**src/rtl/elevator_step_tracker.sv**
```systemverilog
// Tracks elevator car position by decoding a 4-wire stepper phase word into
// up/down steps, counting floors, and flagging skipped, illegal and out-of-range motion.
module elevator_step_tracker #(
    parameter int STEPS_PER_FLOOR = 200,
    parameter int NUM_FLOORS      = 8,
    parameter int STALL_CYCLES    = 480000
) (
    input  logic       clk,
    input  logic       rst,
    input  logic [3:0] motor_in,
    input  logic       clr_err,
    output logic       step_pulse,
    output logic       step_dir,
    output logic [2:0] floor,
    output logic [7:0] step_in_floor,
    output logic       arrive,
    output logic       moving,
    output logic       err_skip,
    output logic       err_illegal,
    output logic       err_limit
);

    localparam int                IDLE_W    = $clog2(STALL_CYCLES + 1);
    localparam logic [IDLE_W-1:0] IDLE_MAX  = IDLE_W'(STALL_CYCLES);
    localparam logic [7:0]        SIF_MAX   = 8'(STEPS_PER_FLOOR - 1);
    localparam logic [2:0]        TOP_FLOOR = 3'(NUM_FLOORS - 1);

    typedef enum logic {UNANCHORED, ANCHORED} state_t;

    state_t            state;
    logic [3:0]        phase_q;
    logic [1:0]        last_phase;
    logic [IDLE_W-1:0] idle_cnt;

    logic              code_valid, code_zero;
    logic [1:0]        code_idx, delta;
    logic              want_up, want_down, set_skip, set_illegal, set_limit;
    logic              accept_up, accept_down, accept;
    logic [7:0]        sif_next;
    logic [2:0]        floor_next;
    logic [IDLE_W-1:0] idle_next;

    // NOTE: every always_comb output gets a default first so no path leaves it unassigned (no latch).
    always_comb begin
        code_valid = 1'b1;
        code_zero  = 1'b0;
        code_idx   = 2'd0;
        case (phase_q)
            4'b1001: code_idx = 2'd0;
            4'b1010: code_idx = 2'd1;
            4'b0110: code_idx = 2'd2;
            4'b0101: code_idx = 2'd3;
            4'b0000: begin code_valid = 1'b0; code_zero = 1'b1; end
            default: code_valid = 1'b0;
        endcase
    end

    // Phase distance wraps naturally in 2 bits: 1 = up, 3 = down, 2 = skipped phase.
    assign delta       = code_idx - last_phase;
    assign want_up     = (state == ANCHORED) && code_valid && (delta == 2'd1);
    assign want_down   = (state == ANCHORED) && code_valid && (delta == 2'd3);
    assign set_skip    = (state == ANCHORED) && code_valid && (delta == 2'd2);
    assign set_illegal = !code_valid && !code_zero;

    assign accept_up   = want_up   && !(floor == TOP_FLOOR && step_in_floor == 8'd0);
    assign accept_down = want_down && !(floor == 3'd0      && step_in_floor == 8'd0);
    assign accept      = accept_up || accept_down;
    assign set_limit   = (want_up && !accept_up) || (want_down && !accept_down);

    always_comb begin
        sif_next   = step_in_floor;
        floor_next = floor;
        if (accept_up) begin
            if (step_in_floor == SIF_MAX) begin
                sif_next   = 8'd0;
                floor_next = floor + 3'd1;
            end else begin
                sif_next   = step_in_floor + 8'd1;
            end
        end else if (accept_down) begin
            if (step_in_floor == 8'd0) begin
                sif_next   = SIF_MAX;
                floor_next = floor - 3'd1;
            end else begin
                sif_next   = step_in_floor - 8'd1;
            end
        end
    end

    assign idle_next = accept ? '0 :
                       (idle_cnt == IDLE_MAX) ? IDLE_MAX : idle_cnt + IDLE_W'(1);

    // NOTE: sequential state uses non-blocking assignments so every register samples pre-edge values.
    always_ff @(posedge clk or posedge rst) begin
        if (rst) begin
            phase_q       <= 4'b0000;
            state         <= UNANCHORED;
            last_phase    <= 2'd0;
            floor         <= 3'd0;
            step_in_floor <= 8'd0;
            step_dir      <= 1'b0;
            step_pulse    <= 1'b0;
            arrive        <= 1'b0;
            moving        <= 1'b0;
            idle_cnt      <= IDLE_MAX;
            err_skip      <= 1'b0;
            err_illegal   <= 1'b0;
            err_limit     <= 1'b0;
        end else begin
            phase_q    <= motor_in;
            step_pulse <= 1'b0;
            arrive     <= 1'b0;
            idle_cnt   <= idle_next;
            if (accept)
                moving <= 1'b1;
            else if (idle_next == IDLE_MAX)
                moving <= 1'b0;

            case (state)
                UNANCHORED: begin
                    if (code_valid) begin
                        last_phase <= code_idx;
                        state      <= ANCHORED;
                    end
                end
                ANCHORED: begin
                    if (code_zero) begin
                        state <= UNANCHORED;
                    end else if (code_valid) begin
                        // Rejected limit steps and skips still re-anchor on the new phase.
                        last_phase <= code_idx;
                        if (accept) begin
                            step_pulse    <= 1'b1;
                            step_dir      <= accept_down;
                            floor         <= floor_next;
                            step_in_floor <= sif_next;
                            arrive        <= (sif_next == 8'd0);
                        end
                    end
                end
                default: state <= UNANCHORED;
            endcase

            // A new error in the same cycle wins over clr_err.
            err_skip    <= set_skip    || (err_skip    && !clr_err);
            err_illegal <= set_illegal || (err_illegal && !clr_err);
            err_limit   <= set_limit   || (err_limit   && !clr_err);
        end
    end

endmodule

```
**config.mk**
```make
export PLATFORM = ihp-sg13g2
export DESIGN_NAME = elevator_step_tracker
export DESIGN_NICKNAME = d
export VERILOG_FILES = /design/src/rtl/elevator_step_tracker.sv
export SDC_FILE = /design/constraint.sdc
export NUM_CORES = 1
export LEC_CHECK = 0
export ABC_AREA = 0
export BUFFER_PORTS_ARGS = -buffer_cell sg13g2_buf_2
export CAP_MARGIN = 20
export CORE_MARGIN = 25
export CORE_UTILIZATION = 40
export CTS_CLUSTER_SIZE = 4
export DETAILED_ROUTE_END_ITERATION = 7
export SKIP_CTS_REPAIR_TIMING = 1
export SLEW_MARGIN = 20
export SYNTH_ARGS = -nofsm -noshare
export SYNTH_HDL_FRONTEND = slang
export SYNTH_SLANG_ARGS = --single-unit
```
**constraint.sdc**
```tcl
create_clock -name clk -period 2 [get_ports clk]
set_input_delay 0.2 -clock clk [delete_from_list [all_inputs] [get_ports clk]]
set_output_delay 0.2 -clock clk [all_outputs]
set_load 0.005 [all_outputs]
```
==> metrics.md, run 1 <==
| Metric | Value |
|---|---|
| Crit path required time | `2.12 ns` |
| Min setup slack post-route | `0.209 ns` |
| Well Taps | `0` |
| Utilization after layout | `46.3%` |
| Critical path class | `flip-flop to flip-flop` |
| Actual transition at the worst max-transition pin | `~0.35 ns` |
| Fraction of final layout cells sized beyond drive strength 1 | `between 10% and 20%` |
| Number of antenna violations at the first check in global routing | `0` |
| Clock Skews | `0.00740 ns` |
| Number of buffers on the longest clock path | `2` |
| Detailed-route DRC error count | `0` |
| Routed Metal3 length | `3320 um` |
| Worst slack at placement | `0.195 ns` |
| Hold EP | `phase_q[0]` |
| Clock transition time at the flip-flop clock pins of the worst setup and hold paths | `0.05 ns` |
| Width of the die | `approximately 160 um` |
| Internal power contribution | `approximately 1.8 mW` |
| Number of max-fanout violations in the final report | `0` |
| Total Die Area | `roughly 24000 um2` |
| Highest net fanout along the worst path | `8` |
| Cell Pwr Density | `around 490 nW/um2` |
| Via count of the first global-routing pass | `2071` |
| Site row count | `27` |
| NumNets Final | `between 300 and 400` |
| Proportion of netlist area held by the largest area contributor | `48.5%` |
| Critical path endpoint category | `flip-flop` |
| Startpoint of the tightest hold check path | `motor_in[0]` |
| Average cell area after synthesis | `around 16 um2` |
| Starting density of the core | `between 40% and 50%` |
| Number of cells traversed by the worst hold path | `1` |
| Area added between synthesis and finish | `11.2%` |
| Placed standard-cell area | `between 4000 and 5000 um2` |
| Root Driver | `sg13g2_buf_4` |
| Portion of total power attributed to combinational logic | `between 20% and 30%` |
| Filler cell count | `650` |
| Leading cell type in the layout, fill and taps excluded | `sg13g2_dfrbpq_1` |
| Net load switching power | `601 uW` |
| Wirelength per Cell | `approximately 23 um` |
| Cells after Synth | `~280` |
| Hold Violations, Final | `0` |
| Reg2Reg Depth | `10` |
| I/O pins | `25` |
| Register-to-register setup slack | `0.21 ns` |
| Seq cells post-synth | `44` |
| Max-cap violation count | `0` |
| Worst EP arrival | `approximately 1.9 ns` |
| Post-route fraction of the period consumed by the critical path | `between 80% and 90%` |
| Final HPWL DP | `5740 um` |
| Wirelength, routed | `7720 um` |
| Proportion of synthesized chip area in sequential cells | `between 40 and 50%` |
| Metal4 Wirelength | `slightly above 200 um` |
| Maximum number of pins on one net before global-route repair | `9` |
| Maximum ir drop on the vdd rail | `3.26 mV` |
| First-pass GRT wire length | `12600 um` |
| Achievable Freq | `~0.56 GHz` |
| Vert. Die Dim | `roughly 160 um` |
| Sw frac | `around 25%` |
| Cell area after layout | `~4900 um2` |
| Input/output buffers | `24` |
| Final RePlAce weighted congestion | `about 0.49` |
| Static Leakage | `~380 nW` |
| Aggregate global-route resource usage | `4.57%` |
| Final setup violation count | `0` |
| Origin of the critical flop-to-flop path | `phase_q[1]` |
| Wire length the detailed router placed on Metal2 | `between 4000 and 5000 um` |
| Net count after synthesis | `about 280` |
| Iteration-0 DRC count of the detailed router | `between 100 and 150` |
| Core Box Area | `10700 um2` |
| Remaining max-slew budget at the tightest pin | `86.1%` |
| Sort of element at the start of the critical path | `flip-flop` |
| Period minus WS final | `1.79 ns` |
| Clock latency of the later-clocked register in the worst-skew pair | `roughly 0.24 ns` |
| Setup repair after global routing missed its margin | `no` |
| Vias per Instance | `6.32` |
| Biggest area consumer among synthesized cells | `sg13g2_dfrbpq_1` |
| Main area contributors after synthesis | `sg13g2_dfrbpq_1 48%, sg13g2_nor2_1 4.9%, sg13g2_xnor2_1 4.2%, sg13g2_nand2_1 4.1%, sg13g2_o21ai_1 3.3%` |
| Run status | `complete, no violations` |
| TritonCTS sink count | `between 40 and 50` |
| Reg2Reg Capture Point | `arrive` |
| Antenna cells | `0` |
| Synthesized cell area | `roughly 4400 um2` |
| Via count | `~2100` |
| Number of routed nets with antenna violations | `0` |
| Setup_tns | `0 ns` |
| Clock group share of total power | `between 15 and 20%` |
| Distinct cell type count after synthesis | `31` |
| GR Overflow Total | `0` |
| Final-report max-slew violation count | `0` |
| TritonCTS clock tree | `done` |
| Inserted Clock Buffers | `9` |
| H-tree levels | `3` |
| Number of warnings reported in the yosys synthesis log | `1` |
| Proportion of power drawn by flip-flops and latches | `64.4%` |
| Classification of the worst-slack hold path | `input pin to flip-flop` |
| Drt pass-1 iters | `4` |
| Leading cell types in the layout, fill and taps excluded | `44 x sg13g2_dfrbpq_1, 30 x sg13g2_nor2_1, 25 x sg13g2_nand2_1, 25 x sg13g2_buf_1, 24 x sg13g2_buf_2` |
-- through the flow --
stage               total power [mW]  hold slack (ns)  cells
detailed placement              2.05            0.282    317
global placement                2.04            0.281    317
floorplan                       1.86            0.232    277
CTS                             2.43           0.0373    330
global route                    2.56           0.0194    333
finish                          2.42           0.0513    333
-- critical path, stage by stage (launching register included) --
cell and delay (ns):
sg13g2_dfrbpq_1 0.27, sg13g2_nor2b_1 0.16, sg13g2_buf_1 0.14, sg13g2_mux2_1 0.14
sg13g2_a22oi_1 0.16, sg13g2_buf_1 0.13, sg13g2_nor3_2 0.17, sg13g2_a21o_1 0.15
sg13g2_nand4_1 0.12, sg13g2_nor2_1 0.08, sg13g2_and4_1 0.16
-- sequential cells by signal, summed over array words and instances (netlist names) --
register and flops:
last_phase 2, moving 1, err_skip 1, step_dir 1, arrive 1, phase_q 4
floor 3, err_illegal 1, err_limit 1, idle_cnt 19, step_in_floor 8, step_pulse 1
state 1
-- synthesized netlist by cell type --
| cell type | instances |
|---|---|
| sg13g2_or4_1 | 2 |
| sg13g2_nor2b_1 | 7 |
| sg13g2_a22oi_1 | 6 |
| sg13g2_xnor2_1 | 13 |
| sg13g2_nor2_1 | 30 |
| sg13g2_dfrbpq_1 | 44 |
| sg13g2_nor4_1 | 6 |
| sg13g2_inv_1 | 18 |
| sg13g2_a21o_1 | 5 |
| sg13g2_buf_2 | 2 |
| sg13g2_or3_1 | 3 |
| sg13g2_o21ai_1 | 16 |
| sg13g2_nor2b_2 | 1 |
| sg13g2_nand3_1 | 13 |
| sg13g2_mux2_1 | 4 |
| sg13g2_and4_1 | 4 |
| sg13g2_and3_1 | 5 |
| sg13g2_buf_1 | 2 |
| sg13g2_nand2b_1 | 7 |
| sg13g2_buf_8 | 2 |
| sg13g2_buf_4 | 1 |
| sg13g2_a221oi_1 | 3 |
| sg13g2_nor3_1 | 11 |
| sg13g2_nand2_1 | 25 |
| sg13g2_or2_1 | 1 |
| sg13g2_nand4_1 | 13 |
| sg13g2_and2_1 | 7 |
| sg13g2_nand3b_1 | 3 |
| sg13g2_nor2_2 | 1 |
| sg13g2_xor2_1 | 9 |
| sg13g2_a21oi_1 | 13 |
-- final cells by class --
class	count	area (um2)	share of cell area (%)
multi-input combinational	208	2120	42.8
clock buffer	9	131	2.64
timing repair buffer	50	423	8.54
inverter	18	98.0	1.98
sequential	44	2160	43.6
clock inverter	4	21.8	0.440
-- logic make-up (layout without fill, tap and decap cells) --
group                     after synthesis  after routing  synth area share, %
and+or+nand+nor                       139            139                 28.6
xor gates and xnor gates               22             22                 7.18
DFF                                    44             44                 48.5
muxes                                   4              4                 1.63
AOI/OAI and AO/OA                      43             43                 9.78
buffers and inverters                  25             81                 4.32
-- power groups by stage --
stage                     sequential [mW]  clock, mW  combinational, mW
after global placement               1.57          0              0.479
final                                1.56      0.373              0.486
after detailed placement             1.57          0              0.482
after CTS                            1.55      0.389              0.487
after global routing                 1.58      0.422              0.551
after floorplan                      1.55          0              0.311
-- worst max path at each step --
| stage | start | end | cells past startpoint |
|---|---|---|---|
| after floorplan | phase_q[1] | arrive | 9 |
| after global placement | phase_q[1] | arrive | 9 |
| after detailed placement | phase_q[1] | arrive | 9 |
| after CTS | phase_q[1] | arrive | 9 |
| after global routing | last_phase[0] | arrive | 8 |
| final | phase_q[1] | arrive | 10 |
-- layer usage --
metal	vias to the layer above	GRT usage, %	part of all wire, %
Metal1	1116	-	-
Metal4	0	0.114	2.6
Metal3	40	6.97	43
Metal2	948	11.8	54
Metal5	-	0	0
Note: power is estimated with default switching activity, not from simulation.
==> run 2, diff against run 1 <==
--- a/config.mk
+++ b/config.mk
@@ -12,6 +12,7 @@
 export CORE_UTILIZATION = 40
 export CTS_CLUSTER_SIZE = 4
 export DETAILED_ROUTE_END_ITERATION = 7
+export RECOVER_POWER = 50
 export SKIP_CTS_REPAIR_TIMING = 1
 export SLEW_MARGIN = 20
 export SYNTH_ARGS = -nofsm -noshare
==> run 2 against run 1 <==
  * Maximum frequency is 0.45% higher
  * Design area is 0.26% lower
  * Worst setup slack better by 0.0080 ns
  * Non-clock buffer count unchanged
  * Via count down 0.29%
  * Critical path type unchanged
==> metrics.md, run 2 (synthesized netlist as in run 1, its figures left out) <==
| Metric | Value |
|---|---|
| Antenna cells | `0` |
| Most flop-heavy register | `idle_cnt` |
| Hold EP | `phase_q[0]` |
| Cell at the slowest stage of the critical path | `sg13g2_dfrbpq_1` |
| Width of the die | `around 160 um` |
| Setup_tns | `0 ns` |
| Sort of element at the start of the critical path | `flip-flop` |
| Well Taps | `0` |
| Total Die Area | `about 24000 um2` |
| Wirelength per Cell | `~23 um` |
| Final RePlAce weighted congestion | `around 0.49` |
| Via count of the first global-routing pass | `between 2000 and 2500` |
| Core Box Area | `10700 um2` |
| Number of buffers on the longest clock path | `2` |
| Utilization after layout | `a little under half` |
| Maximum number of pins on one net before global-route repair | `9` |
| TritonCTS clock tree | `done` |
| Max-cap violation count | `0` |
| Drt pass-1 iters | `4` |
| Achievable Freq | `roughly 0.56 GHz` |
| Number of antenna violations at the first check in global routing | `0` |
| Final-report max-slew violation count | `0` |
| Fraction of final layout cells sized beyond drive strength 1 | `around 9.6%` |
| Input/output buffers | `24` |
| Wirelength, routed | `just under 8000 um` |
| Number of routed nets with antenna violations | `0` |
| Final HPWL DP | `about 5700 um` |
| Via count | `around 2100` |
| Root Driver | `sg13g2_buf_4` |
| Iteration-0 DRC count of the detailed router | `around 160` |
| Post-route fraction of the period consumed by the critical path | `a little under 90%` |
| Vert. Die Dim | `around 160 um` |
| Critical path class | `flip-flop to flip-flop` |
| Startpoint of the tightest hold check path | `motor_in[0]` |
| Detailed-route DRC error count | `0` |
| Inserted Clock Buffers | `9` |
| Clock transition time at the flip-flop clock pins of the worst setup and hold paths | `~0.050 ns` |
| Filler cell count | `roughly 650` |
| Worst Hold Margin | `around 0.051 ns` |
| Site row count | `27` |
| Sum of internal, switching and leakage power | `~2.4 mW` |
| Maximum ir drop on the vdd rail | `~3.3 mV` |
| Top Registers | `idle_cnt (19), step_in_floor (8), phase_q (4)` |
| Clock Skews | `just over 0.007 ns` |
| Vias per Instance | `6.30` |
| CP most frequent cell | `sg13g2_buf_1` |
| Cell Pwr Density | `approximately 490 nW/um2` |
| Starting density of the core | `between 40% and 50%` |
| Number of max-fanout violations in the final report | `0` |
| Period minus WS final | `~1.8 ns` |
| Reg2Reg Depth | `10` |
| Classification of the worst-slack hold path | `input pin to flip-flop` |
| Highest net fanout along the worst path | `8` |
| Leading cell type in the layout, fill and taps excluded | `sg13g2_dfrbpq_1` |
| Static Leakage | `~380 nW` |
| Remaining max-slew budget at the tightest pin | `between 80 and 90%` |
| Origin of the critical flop-to-flop path | `phase_q[1]` |
| Critical path endpoint category | `flip-flop` |
| First-pass GRT wire length | `between 10000 and 15000 um` |
| Flip-flop count of the largest register after layout | `19` |
| Area added between synthesis and finish | `10.9%` |
| I/O pins | `25` |
| GR Overflow Total | `0` |
| Clock latency of the later-clocked register in the worst-skew pair | `0.24 ns` |
| Worst EP arrival | `approximately 1.9 ns` |
| Crit path required time | `roughly 2.1 ns` |
| Hold Violations, Final | `0` |
| NumNets Final | `roughly 340` |
| Reg2Reg Capture Point | `arrive` |
| H-tree levels | `3` |
| Worst-path cell chain | `nor2b_1, buf_1, mux2_1, a22oi_1, buf_1, nor3_2, a21o_1, nand4_1, nor2_1, and4_1` |
| Actual transition at the worst max-transition pin | `~0.35 ns` |
| Min setup slack post-route | `around 0.22 ns` |
| Leading cell types in the layout, fill and taps excluded | `44 x sg13g2_dfrbpq_1, 32 x sg13g2_buf_1, 30 x sg13g2_nor2_1, 25 x sg13g2_nand2_1, 22 x sg13g2_inv_1` |
| Run status | `complete, no violations` |
| Aggregate global-route resource usage | `about 4.6%` |
| Setup repair after global routing missed its margin | `no` |
| Worst slack at placement | `0.195 ns` |
| Register-to-register setup slack | `0.22 ns` |
| TritonCTS sink count | `between 40 and 50` |
| Number of cells traversed by the worst hold path | `1` |
| Worst path max stage delay | `about 0.27 ns` |
| Final setup violation count | `0` |
-- run 2: power breakdown --
part / total [mW] / internal [mW] / switching, mW
sequential: 1.56 / 1.41 / 0.146
clock: 0.373 / 0.171 / 0.202
combinational: 0.482 / 0.230 / 0.253
total: 2.41 / 1.81 / 0.600
-- run 2: worst max-delay path, delay by kind of cell, from the launching register on --
family                 cells  cell delay, ns
AOI/OAI and AO/OA          2            0.31
DFF                        1            0.27
and+or+nand+nor            5            0.68
buffers and inverters      2            0.27
muxes                      1            0.14
-- run 2: per-layer routing --
layer | vias up | wire length [um] | GRT usage [%]
Metal1 | 1115 | - | -
Metal2 | 947 | 4230 | 11.8
Metal3 | 36 | 3310 | 6.97
Metal4 | 0 | 174 | 0.114
Metal5 | - | 0 | 0
-- run 2: area by class of cell --
type / instances / area [um2] / share of cell area (%)
Timing Repair Buffer: 50 / 410 / 8.31
Sequential cell: 44 / 2160 / 43.7
Clock buffer: 9 / 131 / 2.65
Clock inverter: 4 / 21.8 / 0.441
Inverter: 18 / 98.0 / 1.99
Multi-Input combinational cell: 208 / 2120 / 42.9
-- run 2: worst max-delay path by stage --
stage          depth (start not counted)     end     startpoint  slack, ns
2_1_floorplan                          9  arrive     phase_q[1]       0.42
6_report                              10  arrive     phase_q[1]       0.22
5_1_grt                                8  arrive  last_phase[0]       0.03
3_5_place_dp                           9  arrive     phase_q[1]       0.20
4_1_cts                                9  arrive     phase_q[1]       0.18
3_3_place_gp                           9  arrive     phase_q[1]       0.24
-- run 2: through the flow --
stage,instance area [um2],instances
2_1_floorplan,4450,277
3_3_place_gp,4760,317
3_5_place_dp,4760,317
4_1_cts,4910,330
5_1_grt,4940,333
6_report,4940,333
==> run 3, diff against run 2 <==
--- a/config.mk
+++ b/config.mk
@@ -9,7 +9,7 @@
 export BUFFER_PORTS_ARGS = -buffer_cell sg13g2_buf_2
 export CAP_MARGIN = 20
 export CORE_MARGIN = 25
-export CORE_UTILIZATION = 40
+export CORE_UTILIZATION = 30
 export CTS_CLUSTER_SIZE = 4
 export DETAILED_ROUTE_END_ITERATION = 7
 export RECOVER_POWER = 50
==> run 3 against run 2 <==
  * Design area fell by 1.0%
  * Largest cell class unchanged
  * Global-route usage is 0.98 points lower
  * Clock-buffer cell count unchanged
  * Routed wire length decreased by 2.5%
  * Non-clock buffer count fell by 2
  * Worst setup slack worse by 0.023 ns
  * Maximum frequency fell by 1.3%
  * Total power fell by 0.81%
  * Final cell count decreased by 0.60%
==> metrics.md, run 3 (synthesized netlist as in run 1, its figures left out) <==
| Metric | Value |
|---|---|
| Number of antenna violations at the first check in global routing | `0` |
| Antenna cells | `0` |
| Worst path max stage delay | `about 0.27 ns` |
| Classification of the worst-slack hold path | `input pin to flip-flop` |
| Setup repair after global routing missed its margin | `no` |
| Root Driver | `sg13g2_buf_4` |
| Min setup slack post-route | `approximately 0.19 ns` |
| Top Registers | `idle_cnt (19), step_in_floor (8), phase_q (4)` |
| Maximum ir drop on the vdd rail | `between 4 and 5 mV` |
| Flip-flop count of the largest register after layout | `19` |
| WP buf/inv | `0` |
| Number of max-fanout violations in the final report | `0` |
| TritonCTS sink count | `44` |
| Clock Skews | `around 0.0074 ns` |
| I/O pins | `25` |
| Final HPWL DP | `about 6000 um` |
| Metal4 Wirelength | `between 100 and 150 um` |
| Hold EP | `phase_q[3]` |
| Run status | `complete, no violations` |
| Width of the die | `172 um` |
| Sum of internal, switching and leakage power | `2.39 mW` |
| Wire length the detailed router placed on Metal2 | `approximately 4100 um` |
| Starting density of the core | `31.4%` |
| Cell Pwr Density | `about 500 nW/um2` |
| Reg2Reg Capture Point | `arrive` |
| Period minus WS final | `approximately 1.8 ns` |
| Routed Metal3 length | `about 3300 um` |
| Drt pass-1 iters | `4` |
| Number of buffers on the longest clock path | `2` |
| Maximum number of pins on one net before global-route repair | `9` |
| Critical path endpoint category | `flip-flop` |
| Site row count | `31` |
| Most flop-heavy register | `idle_cnt` |
| Clock latency of the later-clocked register in the worst-skew pair | `0.23 ns` |
| Crit path required time | `2.11 ns` |
| Final RePlAce weighted congestion | `a little over 0.5` |
| Worst-path cell chain | `nor2b_1, mux2_1, a22oi_1, nor3_1, a21o_1, nand4_1, nor2_1, and4_1` |
| Max-cap violation count | `0` |
| Core Box Area | `about 14000 um2` |
| Fraction of final layout cells sized beyond drive strength 1 | `under 10%` |
| Reg2Reg Depth | `8` |
| Highest net fanout along the worst path | `8` |
| Clock transition time at the flip-flop clock pins of the worst setup and hold paths | `roughly 0.04 ns` |
| Achievable Freq | `approximately 0.55 GHz` |
| Via count of the first global-routing pass | `~2000` |
| Setup_tns | `0 ns` |
| Origin of the critical flop-to-flop path | `phase_q[1]` |
| NumNets Final | `336` |
| Vert. Die Dim | `approximately 170 um` |
| Vias per Instance | `approximately 6.3` |
| Well Taps | `0` |
| Final-report max-slew violation count | `0` |
| Worst slack at placement | `around 0.20 ns` |
| Remaining max-slew budget at the tightest pin | `roughly 87%` |
| Aggregate global-route resource usage | `under 10%` |
| Static Leakage | `598 nW` |
| Sort of element at the start of the critical path | `flip-flop` |
| Iteration-0 DRC count of the detailed router | `184` |
| Final setup violation count | `0` |
| TritonCTS clock tree | `done` |
| First-pass GRT wire length | `12200 um` |
| Wirelength, routed | `~7500 um` |
| Startpoint of the tightest hold check path | `motor_in[3]` |
| Inserted Clock Buffers | `9` |
| Via count | `2085` |
| GR Overflow Total | `0` |
| Critical path class | `flip-flop to flip-flop` |
| Worst EP arrival | `about 1.9 ns` |
| Hold Violations, Final | `0` |
| H-tree levels | `3` |
| Number of routed nets with antenna violations | `0` |
| Post-route fraction of the period consumed by the critical path | `approximately nine tenths` |
| Leading cell types in the layout, fill and taps excluded | `44 x sg13g2_dfrbpq_1, 32 x sg13g2_buf_1, 30 x sg13g2_nor2_1, 25 x sg13g2_nand2_1, 22 x sg13g2_inv_1` |
| Multi-input logic area | `between 2000 and 2500 um2` |
| Leading cell type in the layout, fill and taps excluded | `sg13g2_dfrbpq_1` |
| Number of cells traversed by the worst hold path | `1` |
| Detailed-route DRC error count | `0` |
| Total Die Area | `29500 um2` |
| Area added between synthesis and finish | `9.79%` |
| Wirelength per Cell | `~23 um` |
| Delay-heaviest family, CP | `simple AND/OR/NAND/NOR gates` |
| Storage cell area | `between 2000 and 2500 um2` |
| Input/output buffers | `24` |
| Cell at the slowest stage of the critical path | `sg13g2_nor3_1` |
| Filler cell count | `approximately 900` |
| Register-to-register setup slack | `slightly below 0.2 ns` |
| Actual transition at the worst max-transition pin | `0.320 ns` |
[run 3: layer usage]
metal   track usage [%]  up-vias  share of wire, %
Metal2             9.25      937                55
Metal3             5.52       41                44
Metal5                0        -                 0
Metal1                -     1107                 -
Metal4                0        0               1.6
[run 3: worst max path at each step]
stage / depth (start not counted) / slack (ns) / to / from
final: 8 / 0.19 / arrive / phase_q[1]
after global routing: 8 / 0.02 / arrive / phase_q[1]
after CTS: 9 / 0.20 / idle_cnt[2] / phase_q[1]
after detailed placement: 9 / 0.20 / idle_cnt[2] / phase_q[1]
after global placement: 9 / 0.22 / arrive / phase_q[1]
after floorplan: 9 / 0.42 / arrive / phase_q[1]
[run 3: where the power goes]
part / switching (mW) / internal, mW / total (mW)
combinational: 0.253 / 0.223 / 0.476
sequential: 0.142 / 1.41 / 1.55
clock: 0.192 / 0.171 / 0.363
total: 0.588 / 1.81 / 2.39
[run 3: cell type report]
cell class / instances / area share (%)
sequential: 44 / 44.1
timing repair buffer: 48 / 7.73
clock buffer: 9 / 2.67
clock inverter: 4 / 0.446
inverter: 18 / 2.01
multi-input combinational: 208 / 43.0
[run 3: per-stage QoR]
step	util (%)	instances	hold WS, ns	area (um2)
2_1_floorplan	-	277	0.232	4450
3_3_place_gp	33.3	315	0.280	4720
3_5_place_dp	33.3	315	0.287	4720
4_1_cts	34.4	328	0.0509	4880
5_1_grt	34.5	331	0.0284	4880
6_report	34.5	331	0.0616	4880
[run 3: worst reg2reg max path, stage delays in order, from the launching register on]
cell and delay [ns]:
sg13g2_dfrbpq_1 0.26, sg13g2_nor2b_1 0.25, sg13g2_mux2_1 0.17, sg13g2_a22oi_1 0.21
sg13g2_nor3_1 0.28, sg13g2_a21o_1 0.18, sg13g2_nand4_1 0.12, sg13g2_nor2_1 0.08
sg13g2_and4_1 0.16
